The PDK used here is IHP SG13G2 with a modified .lib file: the timing, capacitance and power values were changed, while the .lef, .gds and wire RC files are unchanged. All results below are for the modified .lib, and differ from what the original PDK gives.

[config.mk]
export PLATFORM = ihp-sg13g2
export DESIGN_NAME = result_sel_pipe
export DESIGN_NICKNAME = d
export VERILOG_FILES = /design/src/rtl/result_sel_pipe_pkg.sv /design/src/rtl/result_sel_pipe_sel.sv /design/src/rtl/result_sel_pipe.sv
export SDC_FILE = /design/constraint.sdc
export NUM_CORES = 1
export LEC_CHECK = 0
export ABC_AREA = 1
export BUFFER_PORTS_ARGS = -buffer_cell sg13g2_buf_2
export CORE_ASPECT_RATIO = 0.6
export CORE_MARGIN = 22
export CORE_UTILIZATION = 50
export DETAILED_ROUTE_END_ITERATION = 8
export LIB_FILES = /design/modified/sg13g2_stdcell_typ_1p20V_25C.lib
export PLACE_DENSITY = 0.81
export SLEW_MARGIN = 10
export SYNTH_ARGS = -nofsm -noshare
export SYNTH_HDL_FRONTEND = slang
export SYNTH_SLANG_ARGS = --single-unit
[constraint.sdc]
create_clock -name clk -period 5 [get_ports clk]
set_input_delay 0.75 -clock clk [delete_from_list [all_inputs] [get_ports clk]]
set_output_delay 0.75 -clock clk [all_outputs]
set_load 0.01 [all_outputs]
[src/rtl/result_sel_pipe_pkg.sv]
// Shared types and constants for the result-select pipeline.
// Holds the storage-state enumeration, default datapath sizes and the
// source-index constants for the four result producers.
package result_sel_pipe_pkg;

    typedef enum logic [1:0] {
        ST_EMPTY = 2'd0,
        ST_ONE   = 2'd1,
        ST_FULL  = 2'd2
    } state_e;

    localparam int DEF_WL    = 32;
    localparam int DEF_NSRC  = 4;

    localparam int SRC_ARITH = 0;
    localparam int SRC_LOGIC = 1;
    localparam int SRC_SHIFT = 2;
    localparam int SRC_CMP   = 3;

endpackage

[src/rtl/result_sel_pipe_sel.sv]
// Purpose: N-way result selection plus zero/negative/select-error flags.
// Latency: purely combinational.
// Backpressure: none; the caller decides when the outputs are captured.
// Ports: sel/src_data in; data, zero, neg, selerr out.
module result_sel_core
    import result_sel_pipe_pkg::*;
#(
    parameter int WL   = DEF_WL,
    parameter int NSRC = DEF_NSRC,
    parameter int SW   = $clog2(NSRC)
) (
    input  logic [SW-1:0]      sel,
    input  logic [NSRC*WL-1:0] src_data,
    output logic [WL-1:0]      data,
    output logic               zero,
    output logic               neg,
    output logic               selerr
);

    // One extra bit so NSRC itself is representable even when it is a power of two.
    localparam logic [SW:0] NSRC_L = (SW+1)'(NSRC);

    assign selerr = ({1'b0, sel} >= NSRC_L);

    // An out-of-range index yields zero rather than reading past the bus.
    always_comb begin
        data = '0;
        if (!selerr) begin
            data = src_data[int'(sel)*WL +: WL];
        end
    end

    assign zero = (data == '0);
    assign neg  = data[WL-1];

endmodule

[src/rtl/result_sel_pipe.sv]
// Purpose: selects one of NSRC results, tags it with flags and buffers it
//          in a main register plus one skid register (valid/ready both sides).
// Latency: 1 cycle from acceptance to out_valid when empty.
// Backpressure: in_ready is registered, low only when both registers hold
//               data; no combinational path from out_ready to in_ready.
// Ports: clk, rst_n; in_valid/in_ready/sel/src_data upstream;
//        out_valid/out_ready/out_data/out_zero/out_neg/out_selerr/out_count downstream.
module result_sel_pipe
    import result_sel_pipe_pkg::*;
#(
    parameter int WL   = DEF_WL,
    parameter int NSRC = DEF_NSRC,
    parameter int SW   = $clog2(NSRC)
) (
    input  logic               clk,
    input  logic               rst_n,
    input  logic               in_valid,
    output logic               in_ready,
    input  logic [SW-1:0]      sel,
    input  logic [NSRC*WL-1:0] src_data,
    output logic               out_valid,
    input  logic               out_ready,
    output logic [WL-1:0]      out_data,
    output logic               out_zero,
    output logic               out_neg,
    output logic               out_selerr,
    output logic [15:0]        out_count
);

    typedef struct packed {
        logic [WL-1:0] data;
        logic          zero;
        logic          neg;
        logic          selerr;
    } res_t;

    res_t          new_res;
    res_t          main_q;
    res_t          skid_q;
    state_e        state;
    logic [WL-1:0] core_data;
    logic          core_zero;
    logic          core_neg;
    logic          core_selerr;
    logic          acc;
    logic          dlv;

    result_sel_core #(
        .WL   (WL),
        .NSRC (NSRC),
        .SW   (SW)
    ) u_core (
        .sel      (sel),
        .src_data (src_data),
        .data     (core_data),
        .zero     (core_zero),
        .neg      (core_neg),
        .selerr   (core_selerr)
    );

    assign new_res = '{data: core_data, zero: core_zero, neg: core_neg, selerr: core_selerr};

    assign acc       = in_valid && in_ready;
    assign out_valid = (state != ST_EMPTY);
    assign dlv       = out_valid && out_ready;

    assign out_data   = main_q.data;
    assign out_zero   = main_q.zero;
    assign out_neg    = main_q.neg;
    assign out_selerr = main_q.selerr;

    // in_ready is recomputed from the next state each edge, so it always
    // equals (state != ST_FULL) once out of reset and stays low during reset.
    always_ff @(posedge clk or negedge rst_n) begin
        if (!rst_n) begin
            state     <= ST_EMPTY;
            main_q    <= '0;
            skid_q    <= '0;
            in_ready  <= 1'b0;
            out_count <= '0;
        end else begin
            in_ready <= 1'b1;
            if (dlv) begin
                out_count <= out_count + 16'd1;
            end
            case (state)
                ST_EMPTY: begin
                    if (acc) begin
                        main_q <= new_res;
                        state  <= ST_ONE;
                    end
                end
                ST_ONE: begin
                    if (acc && dlv) begin
                        main_q <= new_res;
                    end else if (acc) begin
                        skid_q   <= new_res;
                        state    <= ST_FULL;
                        in_ready <= 1'b0;
                    end else if (dlv) begin
                        state <= ST_EMPTY;
                    end
                end
                ST_FULL: begin
                    if (dlv) begin
                        main_q <= skid_q;
                        state  <= ST_ONE;
                    end else begin
                        in_ready <= 1'b0;
                    end
                end
                default: begin
                    state <= ST_EMPTY;
                end
            endcase
        end
    end

endmodule

[ihp-sg13g2_excerpts/config.mk]
# From ihp-sg13g2/config.mk (excerpt)
# A value set with ?= is a default, which the design's own settings replace.
export DONT_USE_CELLS += \
sg13g2_lgcp_1 \
sg13g2_sighold \
sg13g2_slgcp_1 \
sg13g2_dfrbp_2
export IO_PLACER_V ?= Metal2
export IO_PLACER_H ?= Metal3
export MIN_ROUTING_LAYER    ?= Metal2
export MAX_ROUTING_LAYER    ?= Metal5
[ihp-sg13g2_excerpts/tech.lef]
# From ihp-sg13g2/lef/sg13g2_tech.lef (excerpt)
LAYER Metal1
  TYPE ROUTING ;
  DIRECTION HORIZONTAL ;
  PITCH 0.42 ;
  WIDTH 0.16 ;
END Metal1
LAYER Metal2
  TYPE ROUTING ;
  DIRECTION VERTICAL ;
  PITCH 0.48 ;
  WIDTH 0.20 ;
END Metal2
LAYER Metal3
  TYPE ROUTING ;
  DIRECTION HORIZONTAL ;
  PITCH 0.42 ;
  WIDTH 0.20 ;
END Metal3
LAYER Metal4
  TYPE ROUTING ;
  DIRECTION VERTICAL ;
  PITCH 0.48 ;
  WIDTH 0.20 ;
END Metal4
LAYER Metal5
  TYPE ROUTING ;
  DIRECTION HORIZONTAL ;
  PITCH 0.42 ;
  WIDTH 0.20 ;
END Metal5
# From ihp-sg13g2/lef/sg13g2_stdcell.lef (excerpt)
SITE CoreSite
  CLASS CORE ;
  SIZE 0.48 BY 3.78 ;
END CoreSite
[ihp-sg13g2_excerpts/setRC.tcl]
# From ihp-sg13g2/setRC.tcl (excerpt)
# kohm/um and pF/um, for estimates until the routed wires are extracted.
set_layer_rc -layer Metal2 -resistance 2.53519E-03 -capacitance 1.69121E-04
set_layer_rc -layer Metal3 -resistance 1.54329E-03 -capacitance 1.82832E-04
set_layer_rc -layer Metal4 -resistance 6.31424E-04 -capacitance 1.66454E-04
set_layer_rc -layer Metal5 -resistance 6.84051E-04 -capacitance 8.57431E-05
set_wire_rc -signal -resistance 2.07259E-03 -capacitance 1.73072E-04
set_wire_rc -clock -resistance 2.48603E-03 -capacitance 1.44812E-04
[ihp-sg13g2_excerpts/modified/cells.lib]
/* modified .lib (not the original values) */
/* Excerpt of the modified library that the flow read. It holds, for a selection of cell families,
   the type with the most total area after synthesis. It also covers part of the worst setup path
   after synthesis. Delay tables are given for some arcs of that path, cut to the rows and columns
   near its slews and loads. The other tables are samples, cut to their first index points. Other
   cells, attributes and tables are omitted. */
/* /design/modified/sg13g2_stdcell_typ_1p20V_25C.lib (modified) */
library (sg13g2_stdcell_typ_1p20V_25C) {
  delay_model : table_lookup;
  capacitive_load_unit (1,pf);
  leakage_power_unit : "1pW";
  time_unit : "1ns";
  voltage_unit : "1V";
  nom_voltage : 1.2;
  power_lut_template (POWER_7x7ds1) {
    variable_1 : input_transition_time;
    variable_2 : total_output_net_capacitance;
  }
  lu_table_template (TIMING_DELAY_7x7ds1) {
    variable_1 : input_net_transition;
    variable_2 : total_output_net_capacitance;
  }
  power_lut_template (passive_POWER_7x1ds1) {
    variable_1 : input_transition_time;
  }
  cell (sg13g2_a21o_1) {
    area : 12.7008;
    cell_leakage_power : 150.381;
    pin (X) {
      direction : "output";
      function : "((A1*A2)+B1)";
      timing () {
        related_pin : "A1";
        timing_sense : positive_unate;
        timing_type : combinational;
        cell_rise (TIMING_DELAY_7x7ds1) {
          index_1 ("0.0186, 0.0966");
          index_2 ("0.001, 0.0234, 0.039");
          values ( \
            "0.146999, 0.275657, 0.355761", \
            "0.21229, 0.341175, 0.421241" \
          );
        }
      }
    }
    pin (A1) {
      direction : "input";
      capacitance : 0.00293499;
    }
    pin (A2) {
      direction : "input";
      capacitance : 0.00303193;
    }
    pin (B1) {
      direction : "input";
      capacitance : 0.00284216;
    }
  }
  cell (sg13g2_and2_1) {
    area : 9.072;
    cell_leakage_power : 220.176;
    pin (X) {
      direction : "output";
      function : "(A*B)";
      timing () {
        related_pin : "A";
        timing_sense : positive_unate;
        timing_type : combinational;
        cell_rise (TIMING_DELAY_7x7ds1) {
          index_1 ("0.0186, 0.0966");
          index_2 ("0.001, 0.0234");
          values ( \
            "0.0769051, 0.156695", \
            "0.114245, 0.195164" \
          );
        }
      }
    }
    pin (A) {
      direction : "input";
      capacitance : 0.00261884;
    }
    pin (B) {
      direction : "input";
      capacitance : 0.0026122;
    }
  }
  cell (sg13g2_buf_2) {
    area : 9.072;
    cell_leakage_power : 259.609;
    pin (X) {
      direction : "output";
      function : "A";
    }
    pin (A) {
      direction : "input";
      capacitance : 0.00348362;
    }
  }
  cell (sg13g2_buf_4) {
    area : 14.5152;
    pin (X) {
      direction : "output";
      function : "A";
      timing () {
        related_pin : "A";
        timing_sense : positive_unate;
        timing_type : combinational;
        cell_fall (TIMING_DELAY_7x7ds1) {
          index_1 ("0.0186, 0.0966");
          index_2 ("0.001, 0.0936, 0.156");
          values ( \
            "0.102409, 0.207699, 0.265777", \
            "0.163746, 0.27069, 0.329025" \
          );
        }
      }
    }
    pin (A) {
      direction : "input";
      capacitance : 0.00492386;
    }
  }
  cell (sg13g2_dfrbpq_1) {
    area : 48.9888;
    cell_leakage_power : 862.772;
    pin (Q) {
      direction : "output";
      function : "IQ";
      timing () {
        related_pin : "CLK";
        timing_sense : non_unate;
        timing_type : rising_edge;
        cell_rise (TIMING_DELAY_7x7ds1) {
          index_1 ("0.0186, 0.0966");
          index_2 ("0.001, 0.0234");
          values ( \
            "0.201642, 0.285807", \
            "0.250109, 0.335016" \
          );
        }
      }
    }
    pin (CLK) {
      direction : "input";
      capacitance : 0.00335131;
      internal_power () {
        rise_power (passive_POWER_7x1ds1) {
          index_1 ("0.0186, 0.0966");
          values ( \
            "0.00695948, 0.00671611" \
          );
        }
      }
    }
    pin (D) {
      direction : "input";
      capacitance : 0.00171774;
    }
    pin (RESET_B) {
      direction : "input";
      capacitance : 0.00615486;
    }
    ff (IQ,IQN) {
      clear : "RESET_B'";
      clocked_on : "CLK";
      next_state : "D";
    }
  }
  cell (sg13g2_inv_1) {
    area : 5.4432;
    cell_leakage_power : 103.325;
    pin (Y) {
      direction : "output";
      function : "!(A)";
    }
    pin (A) {
      direction : "input";
      capacitance : 0.00349829;
    }
  }
  cell (sg13g2_inv_4) {
    area : 10.8864;
    pin (Y) {
      direction : "output";
      function : "!(A)";
      timing () {
        related_pin : "A";
        timing_sense : negative_unate;
        timing_type : combinational;
        cell_rise (TIMING_DELAY_7x7ds1) {
          index_1 ("0.0186, 0.0966, 0.174");
          index_2 ("0.001, 0.0936");
          values ( \
            "0.0304122, 0.153625", \
            "0.0565401, 0.23082", \
            "0.069107, 0.291819" \
          );
        }
      }
    }
    pin (A) {
      direction : "input";
      capacitance : 0.0136897;
    }
  }
  cell (sg13g2_nand2_1) {
    area : 7.2576;
    cell_leakage_power : 109.682;
    pin (Y) {
      direction : "output";
      function : "!(A*B)";
      timing () {
        related_pin : "B";
        timing_sense : negative_unate;
        timing_type : combinational;
        cell_rise (TIMING_DELAY_7x7ds1) {
          index_1 ("0.0186, 0.0966, 0.174");
          index_2 ("0.001, 0.0234");
          values ( \
            "0.0336285, 0.114601", \
            "0.0663405, 0.169511", \
            "0.0837411, 0.213487" \
          );
        }
      }
      internal_power () {
        related_pin : "B";
        rise_power (POWER_7x7ds1) {
          index_1 ("0.0186, 0.0966, 0.174");
          index_2 ("0.001, 0.0234");
          values ( \
            "0.00151534, 0.00162995", \
            "0.00139683, 0.0015242", \
            "0.00148721, 0.0014763" \
          );
        }
      }
    }
    pin (A) {
      direction : "input";
      capacitance : 0.00392486;
    }
    pin (B) {
      direction : "input";
      capacitance : 0.00405024;
    }
  }
  cell (sg13g2_nand3_1) {
    area : 9.072;
    pin (Y) {
      direction : "output";
      function : "!(A*B*C)";
      timing () {
        related_pin : "B";
        timing_sense : negative_unate;
        timing_type : combinational;
        cell_fall (TIMING_DELAY_7x7ds1) {
          index_1 ("0.0966, 0.174, 0.3294");
          index_2 ("0.001, 0.0234");
          values ( \
            "0.100712, 0.283293", \
            "0.122475, 0.323356", \
            "0.151818, 0.391829" \
          );
        }
      }
    }
    pin (A) {
      direction : "input";
      capacitance : 0.00391649;
    }
    pin (B) {
      direction : "input";
      capacitance : 0.00409291;
    }
    pin (C) {
      direction : "input";
      capacitance : 0.00405167;
    }
  }
  cell (sg13g2_nand4_1) {
    area : 10.8864;
    pin (Y) {
      direction : "output";
      function : "!(A*B*C*D)";
      timing () {
        related_pin : "D";
        timing_sense : negative_unate;
        timing_type : combinational;
        cell_fall (TIMING_DELAY_7x7ds1) {
          index_1 ("0.0186, 0.0966");
          index_2 ("0.001, 0.0234");
          values ( \
            "0.105355, 0.33133", \
            "0.138168, 0.368281" \
          );
        }
      }
    }
    pin (A) {
      direction : "input";
      capacitance : 0.0039046;
    }
    pin (B) {
      direction : "input";
      capacitance : 0.00409406;
    }
    pin (C) {
      direction : "input";
      capacitance : 0.00411954;
    }
    pin (D) {
      direction : "input";
      capacitance : 0.0040791;
    }
  }
  cell (sg13g2_nor2_1) {
    area : 7.2576;
    cell_leakage_power : 84.582;
    pin (Y) {
      direction : "output";
      function : "!(A+B)";
      timing () {
        related_pin : "A";
        timing_sense : negative_unate;
        timing_type : combinational;
        cell_rise (TIMING_DELAY_7x7ds1) {
          index_1 ("0.0966, 0.174, 0.3294");
          index_2 ("0.001, 0.0234");
          values ( \
            "0.11285, 0.350949", \
            "0.134965, 0.397657", \
            "0.162032, 0.479818" \
          );
        }
      }
    }
    pin (A) {
      direction : "input";
      capacitance : 0.00310149;
    }
    pin (B) {
      direction : "input";
      capacitance : 0.00297744;
    }
  }
  cell (sg13g2_o21ai_1) {
    area : 9.072;
    cell_leakage_power : 143.103;
    pin (Y) {
      direction : "output";
      function : "!((A1+A2)*B1)";
      timing () {
        related_pin : "A1";
        timing_sense : negative_unate;
        timing_type : combinational;
        cell_rise (TIMING_DELAY_7x7ds1) {
          index_1 ("0.0186, 0.0966");
          index_2 ("0.001, 0.0234, 0.039");
          values ( \
            "0.0761993, 0.254935, 0.377322", \
            "0.108697, 0.291876, 0.414586" \
          );
        }
      }
      internal_power () {
        related_pin : "B1";
        rise_power (POWER_7x7ds1) {
          index_1 ("0.0186, 0.0966");
          index_2 ("0.001, 0.0234, 0.039");
          values ( \
            "0.00139817, 0.00182217, 0.00181587", \
            "0.00127155, 0.00162731, 0.00165948" \
          );
        }
      }
    }
    pin (A1) {
      direction : "input";
      capacitance : 0.00428187;
    }
    pin (A2) {
      direction : "input";
      capacitance : 0.00424256;
    }
    pin (B1) {
      direction : "input";
      capacitance : 0.00407623;
    }
  }
  cell (sg13g2_or2_1) {
    area : 9.072;
    pin (X) {
      direction : "output";
      function : "(A+B)";
      timing () {
        related_pin : "A";
        timing_sense : positive_unate;
        timing_type : combinational;
        cell_fall (TIMING_DELAY_7x7ds1) {
          index_1 ("0.0186, 0.0966");
          index_2 ("0.001, 0.0234");
          values ( \
            "0.0880919, 0.149507", \
            "0.115984, 0.17818" \
          );
        }
      }
    }
    pin (A) {
      direction : "input";
      capacitance : 0.00254281;
    }
    pin (B) {
      direction : "input";
      capacitance : 0.00236603;
    }
  }
  cell (sg13g2_or4_1) {
    area : 14.5152;
    cell_leakage_power : 135.279;
    pin (X) {
      direction : "output";
      function : "(A+B+C+D)";
    }
    pin (A) {
      direction : "input";
      capacitance : 0.00266549;
    }
    pin (B) {
      direction : "input";
      capacitance : 0.00257206;
    }
    pin (C) {
      direction : "input";
      capacitance : 0.00253832;
    }
    pin (D) {
      direction : "input";
      capacitance : 0.00245376;
    }
  }
  cell (sg13g2_tielo) {
    area : 7.2576;
    cell_leakage_power : 66.5252;
    pin (L_LO) {
      direction : "output";
      function : "0";
    }
  }
  cell (sg13g2_xnor2_1) {
    area : 14.5152;
    cell_leakage_power : 253.197;
    pin (Y) {
      direction : "output";
      function : "!(A^B)";
      timing () {
        related_pin : "A";
        timing_sense : non_unate;
        timing_type : combinational;
        cell_rise (TIMING_DELAY_7x7ds1) {
          index_1 ("0.0186, 0.0966, 0.174");
          index_2 ("0.001, 0.0234, 0.039");
          values ( \
            "0.0810502, 0.277758, 0.411757", \
            "0.122087, 0.325689, 0.46023", \
            "0.14758, 0.367087, 0.50279" \
          );
        }
      }
    }
    pin (A) {
      direction : "input";
      capacitance : 0.00719589;
    }
    pin (B) {
      direction : "input";
      capacitance : 0.00651304;
    }
  }
}
The following results are with the modified .lib, not the original.
# == Yosys cells after proc, flatten, opt, wreduce, memory -nomap -nowiden ==
# Index checks and enable logic that the tools add are counted.
# word_totals
input_bits,134
ff_bits,88
output_inout_bits,53
word_cells,44
# classes
muxes,14
eq_ne,7
add_sub_neg,1
reduce_logical,10
n_shift,1
n_bitwise,1
# op_table
cell,n
128-bit by 8-bit variable part select with 32-bit output,1
35-bit two-way mux,3
35-bit one-hot mux with 3 select lines,1
32-bit zero test,1
"16-bit by 1-bit adder with 16-bit output, second input constant",1
2-bit two-way mux,5
"2-bit inequality test, second input constant",4
4-bit AND reduction,2
2-bit one-hot mux with 3 select lines,1
1-bit logical AND,3
1-bit two-way mux,3
"3-bit inequality test, second input constant",1
3-bit AND reduction,1
3-bit nonzero test,1
"2-bit by 1-bit equality test with 1-bit output, second input constant",1
"2-bit equality test, second input constant",1
2-bit zero test,1
1-bit one-hot mux with 2 select lines,1
2-bit nonzero test,1
1-bit NOT,1

# == Logic depth before layout (Yosys ltp) ==
# depth
depth_word,6
ltp_mapped,13
depth_no_buf,12

# == Modules after synthesis ==
# Synthesis repeated with hierarchy kept, for this count alone.
# hier_totals
hier_cells,741
area_unflattened_um2,9801.4
# modules_own_cells
mod,cells_each,seq_area_each_um2,n_inst,area_per_inst_um2
result_sel_pipe,427,4360.0,1,7239.5
result_sel_core,314,0.0,1,2561.9

# == Worst setup path after synthesis ==
# Ideal clock, no wire load.
# synth_path
path_type,input to register
from,in sel[1]
to,reg main_q (netlist bit out_zero)
n_path_buf,2
arrival_time_ps,2119
slack_ps,2724
setup_ps,157
path_stages,12
required_time_ps,4843
cell_sequence,buf_4 -> inv_4 -> buf_4 -> nand3_1 -> nand2_1 -> nand4_1 -> nor2_1 -> nand2_1 -> or2_1 -> nand2_1 -> nand2b_1 -> nand2_1
# synth_between
elab_chain_len,4
elab_cells_between_ends,5
classes_between,shift (1); mux (3); reduce/logical (1)
# synth_lines
element,line_no,source
"start, declared",result_sel_pipe.sv:19,"input logic [SW-1:0] sel,"
128-bit by 8-bit variable part select with 32-bit output (*),result_sel_pipe_sel.sv:29,data = src_data[int'(sel)*WL +: WL];
32-bit zero test (*),result_sel_pipe_sel.sv:33,assign zero = (data == '0);
"35-bit two-way mux, on equally long branches","result_sel_pipe.sv:94, result_sel_pipe.sv:88",
35-bit one-hot mux with 3 select lines (*),result_sel_pipe.sv:86,case (state)
"end signal, assigned",result_sel_pipe.sv:89,main_q <= new_res;
"end signal, assigned",result_sel_pipe.sv:95,main_q <= new_res;
"end signal, assigned",result_sel_pipe.sv:106,main_q <= skid_q;
"end, declared",result_sel_pipe.sv:38,res_t main_q;
# Every way passes the cells marked *; elsewhere a longest branch is shown, timed or not. The select of a mux whose other input is x is not followed.
# A chain may end at the register's enable or synchronous reset.

# == Worst setup path in the final report ==
# layout_path
from,reg state[1]
to,reg main_q (netlist bit out_data[17])
# layout_between
elab_chain_len,5
elab_cells_between_ends,12
classes_between,eq/ne (5); mux (1); reduce/logical (6)
# layout_lines
element,line_no,source
"start, declared",result_sel_pipe.sv:40,state_e state;
"start signal, assigned",result_sel_pipe.sv:76,state <= ST_EMPTY;
"start signal, assigned",result_sel_pipe.sv:90,state <= ST_ONE;
"start signal, assigned",result_sel_pipe.sv:98,state <= ST_FULL;
2-bit nonzero test,result_sel_pipe.sv:64,assign out_valid = (state != ST_EMPTY);
1-bit logical AND,result_sel_pipe.sv:65,assign dlv = out_valid && out_ready;
1-bit logical AND,result_sel_pipe.sv:94,if (acc && dlv) begin
2-bit inequality test (no line),--,
4-bit AND reduction (no line),--,
# Several ways; a longest one is shown, not always the timed one.

# == The excerpt's cells in the synthesized netlist ==
# synth_cell_usage
cell_type,n,area_um2
dfrbpq_1,85,4164.0
nand2_1,205,1487.8
nand3_1,68,616.9
o21ai_1,68,616.9
a21o_1,28,355.6
buf_2,22,199.6
inv_1,29,157.9
and2_1,13,117.9
or4_1,8,116.1
xnor2_1,8,116.1
buf_4,6,87.1
nor2_1,10,72.6
nand4_1,5,54.4
inv_4,4,43.5
or2_1,1,9.1
tielo,1,7.3
other types (12),63,636.7
all cells,624,8859.6

# == Worst setup path after synthesis, arc by arc ==
# Ideal clock, no wire load.
# synth_launch
path_type,input to register
input_arrival_ns,0.7500
# synth_path_arcs
cell_type,pins,edges,input_slew_ns,fanout,load_cap_pF,cell_delay_ns,out_arrival_ns
buf_4,A -> X,fall -> fall,0.0000,6,0.0329,0.1239,0.8739
inv_4,A -> Y,fall -> rise,0.0641,5,0.0303,0.0941,0.9680
buf_4,A -> X,rise -> rise,0.0828,10,0.0424,0.2286,1.1966
nand3_1,B -> Y,rise -> fall,0.0987,1,0.0039,0.1249,1.3215
nand2_1,B -> Y,fall -> rise,0.0828,3,0.0121,0.1096,1.4312
nand4_1,D -> Y,rise -> fall,0.0916,1,0.0031,0.1579,1.5891
nor2_1,A -> Y,fall -> rise,0.1053,1,0.0040,0.1474,1.7365
nand2_1,A -> Y,rise -> fall,0.1081,1,0.0026,0.0799,1.8164
or2_1,A -> X,fall -> fall,0.0559,2,0.0079,0.1204,1.9367
nand2_1,A -> Y,fall -> rise,0.0404,1,0.0043,0.0494,1.9861
nand2b_1,B -> Y,rise -> fall,0.0801,1,0.0039,0.0884,2.0745
nand2_1,A -> Y,fall -> rise,0.0550,1,0.0017,0.0443,2.1187
# synth_capture
arrival_time_ns,2.1187
required_time_ns,4.8426
slack_ns,2.7239

The following results are with the modified .lib, not the original.
==> impl_summary.txt <==
----------------------------------------------------
[Routing]
  Overall via count from detail_route ... 5,013
  Wire per inst ... approximately 27 µm
  Post-route antenna net violation count ... 0
  DRC violation count after routing ... 0
  Total Routed Length ... approximately 23,000 µm
  Mean number of vias per cell ... 5.822
  Iter 0 DRT Violations ... 220
  First drt pass iteration count ... 4

[Worst setup path]
  Critical path peak fanout ... 8
  Arrival time of data at the critical path endpoint ... 3.67 ns
  Crit start category ... flip-flop
  Worst EP required ... 5.44 ns
  Category of the worst setup path capture point ... flip-flop
  Type of the setup path with the least slack ... reg2reg

[Timing]
  Final Hold Violating Endpoints ... 0
  Worst slew pin tran ... 0.5090 ns
  Max-slew violation total from the final report ... 0
  Slew headroom ... 79.70%
  Hold slack final ... 0.4089 ns
  Unrepaired setup endpoints after global routing ... no
  Setup Skew ... 0.01088 ns
  Total Neg Setup Slack ... 0 ns
  Post-route minimum period ... 3.223 ns
  Max frequency ... 310.3 MHz
  # setup viols final ... 0
  Final worst-path cycle share ... 64.46%
  Max-fanout violation count ... 1

[Power and ir drop]
  Share of power burned in combinational logic ... between 20% and 30%
  Switching pwr ... 0.7537 mW
  Sequential share of power ... 45.1%
  Internal Dissipation ... 1.309 mW
  VDD IR-drop max ... 9.346 mV
  Power density relative to cell area ... between 150 and 200 mW/mm²
  Switching share of power ... 36.53%
  Clock network fraction of design power ... 27.7%
  Leakage power total ... 569.0 nW
  Post-layout power ... ~2.1 mW

[Cells and area]
  Final layout net count ... between 900 and 1,000
  Final cell count without fillers ... about 860
  Number of antenna cells inserted ... 0
  Share of the core filled with cells in the final layout ... between 60% and 70%
  Most common cell after layout, fill and taps aside ... sg13g2_nand2_1
  Area growth from synthesis to final layout ... 28.38%
  Number of fill cells ... 925
  Fraction of layout instances using a drive strength above 1 ... 24.27%
  Commonest non-fill, non-tap cells in the layout ... 205 x sg13g2_nand2_1, 186 x sg13g2_buf_2, 85 x sg13g2_dfrbpq_1

[Placement]
  Placed instance count ... 833
  Weighted congestion at the end of routability-driven global placement ... roughly 0.57
  HPWL after detailed placement ... just under 20,000 µm
  Number of port buffers ... 185

[Clock network]
  Number of buffers added for setup after CTS ... 0
  Gates resized, CTS repair ... 0
  Root buf cell ... sg13g2_buf_8
  Clock net sink count ... 85
  Later-pin clock latency in the skew report ... 0.61 ns
  Total number of H-tree levels ... 4
  Maximum clock path buffer count ... 2
  Number of buffers created by CTS ... 17
  Post-CTS clock slew at the launch and capture registers of the worst setup and hold paths ... approximately 0.060 ns
  Hold-fix buffers, CTS ... 0
  CTS tree ... built

[Global routing]
  Pin count of the biggest net entering global routing ... 17
  Initial antenna violation count ... 0
  Leftover overflow at the end of global routing ... 0
  First-pass GRT wire length ... approximately 36,000 µm
  GRT Util Overall ... 9.979%
  Via count of the first global-routing pass ... 5,119

[Hold path]
  Min-delay worst type ... reg2reg

[Synth]
  Area share of the largest cell type after synthesis ... 47.00%
  Cell Area, Synth ... around 0.0089 mm²
  Flip-flop and latch count after synthesis ... 85
  Avg Synthesized Cell Area ... between 10 and 15 µm²
  Cell count after synthesis ... ~620
  Synth area leaders ... sg13g2_dfrbpq_1 47%, sg13g2_nand2_1 17%, sg13g2_nand3_1 7.0%, sg13g2_o21ai_1 7.0%, sg13g2_a21o_1 4.0%
  Synth warnings ... 1
  Net count after synthesis ... 758
  Sequential fraction of the synthesis area ... 47.00%
  Count of distinct cell types in the synthesized netlist ... 28
  Area leader, netlist ... sg13g2_dfrbpq_1

[Floorplan]
  Die area ... 0.03175 mm²
  Die boundary height ... 147.1 µm
  Std-Cell Rows ... 27
  Number of primary I/O pins ... 187
  Tapcell count ... 0
  Horizontal die dimension ... 215.9 µm
  Initial Util ... 50.66%
  Area of the core ... 0.01749 mm²

[Job]
  Number of max-capacitance violations reported ... 0

[Outcome]
  Outcome ... finished, violations left
  Violations in the final reports ... fanout limit

----------------------------------------------------
[metrics by stage]
step | cell area [µm²] | worst slack (ns)
after floorplan | 8860 | 2.724
after global placement | 10570 | 1.675
after detailed placement | 10570 | 1.517
after CTS | 11370 | 1.813
after global routing | 11370 | 1.548
final | 11370 | 1.777
[layout make-up]
type                       count  area (µm²)  share of cell area (%)
clock inverter                11       59.88                  0.5264
tie                            1       7.258                 0.06381
sequential                    85        4164                   36.61
clock buffer                  17       749.3                   6.588
inverter                      34       208.7                   1.834
multi-input combinational    461        4019                   35.33
timing repair buffer         252        2166                   19.05
[path summary, 6_finish.rpt]
| path | from | endpoint | slack (ns) | cells after the start |
|---|---|---|---|---|
| max | state[1] | out_data[17] | 1.78 | 9 |
| min | skid_q[23] | skid_q[23] | 0.41 | 2 |
| max reg2reg | state[1] | out_data[17] | 1.78 | 9 |
| min reg2reg | skid_q[23] | skid_q[23] | 0.41 | 2 |
| max in group asynchronous | rst_n | skid_q[33] | 2.87 | 4 |
| min in group asynchronous | rst_n | skid_q[19] | 0.54 | 1 |
[cells by family after synthesis]
| family | synth area share (%) |
|---|---|
| buffers and inverters | 7.557 |
| xor gates and xnor gates | 1.638 |
| and+or+nand+nor | 28.71 |
| other | 0.08192 |
| DFF | 47.00 |
| AOI/OAI and AO/OA | 15.01 |
[per-layer routing]
layer   routed length [µm]  vias up  GRT usage (%)  share of wire [%]
Metal1                   -     2597              -                  -
Metal2               13040     2300          26.49                 56
Metal3                9617      116          14.48                 41
Metal4                 577        0         0.3243                2.5
Metal5                   0        -              0                  0
[state kept, by name, summed over array words and instances (netlist names)]
signal / flops
skid_q: 33
out_data: 31
out_count: 16
state: 2
in_ready: 1
out_neg: 1
out_zero: 1
[synth_stat cells]
master and number:
sg13g2_a21o_1 28, sg13g2_a21oi_1 33, sg13g2_a221oi_1 1, sg13g2_a22oi_1 4, sg13g2_and2_1 13, sg13g2_buf_1 11
sg13g2_buf_2 22, sg13g2_buf_4 6, sg13g2_buf_8 4, sg13g2_dfrbpq_1 85, sg13g2_inv_1 29, sg13g2_inv_2 1
sg13g2_inv_4 4, sg13g2_nand2_1 205, sg13g2_nand2b_1 1, sg13g2_nand3_1 68, sg13g2_nand4_1 5, sg13g2_nor2_1 10
sg13g2_nor2_2 1, sg13g2_nor2b_1 1, sg13g2_nor3_1 3, sg13g2_o21ai_1 68, sg13g2_or2_1 1, sg13g2_or3_1 1
sg13g2_or4_1 8, sg13g2_tielo 1, sg13g2_xnor2_1 8, sg13g2_xor2_1 2
[power groups by stage]
stage	Clock, mW	Combinational [mW]	Sequential (mW)
global placement	0	0.545	0.931
global route	0.606	0.631	0.950
detailed placement	0	0.567	0.939
floorplan	0	0.313	0.941
finish	0.571	0.563	0.930
CTS	0.579	0.572	0.931
[critical path, stage by stage, from the launching register on]
cell and delay, ns:
sg13g2_dfrbpq_1 0.35, sg13g2_inv_4 0.11, sg13g2_nor2_2 0.34, sg13g2_o21ai_1 0.41, sg13g2_inv_2 0.37, sg13g2_buf_1 0.43
sg13g2_buf_1 0.43, sg13g2_o21ai_1 0.11, sg13g2_a21oi_1 0.26, sg13g2_a21o_1 0.25
Power figures use the tool's default switching activity.
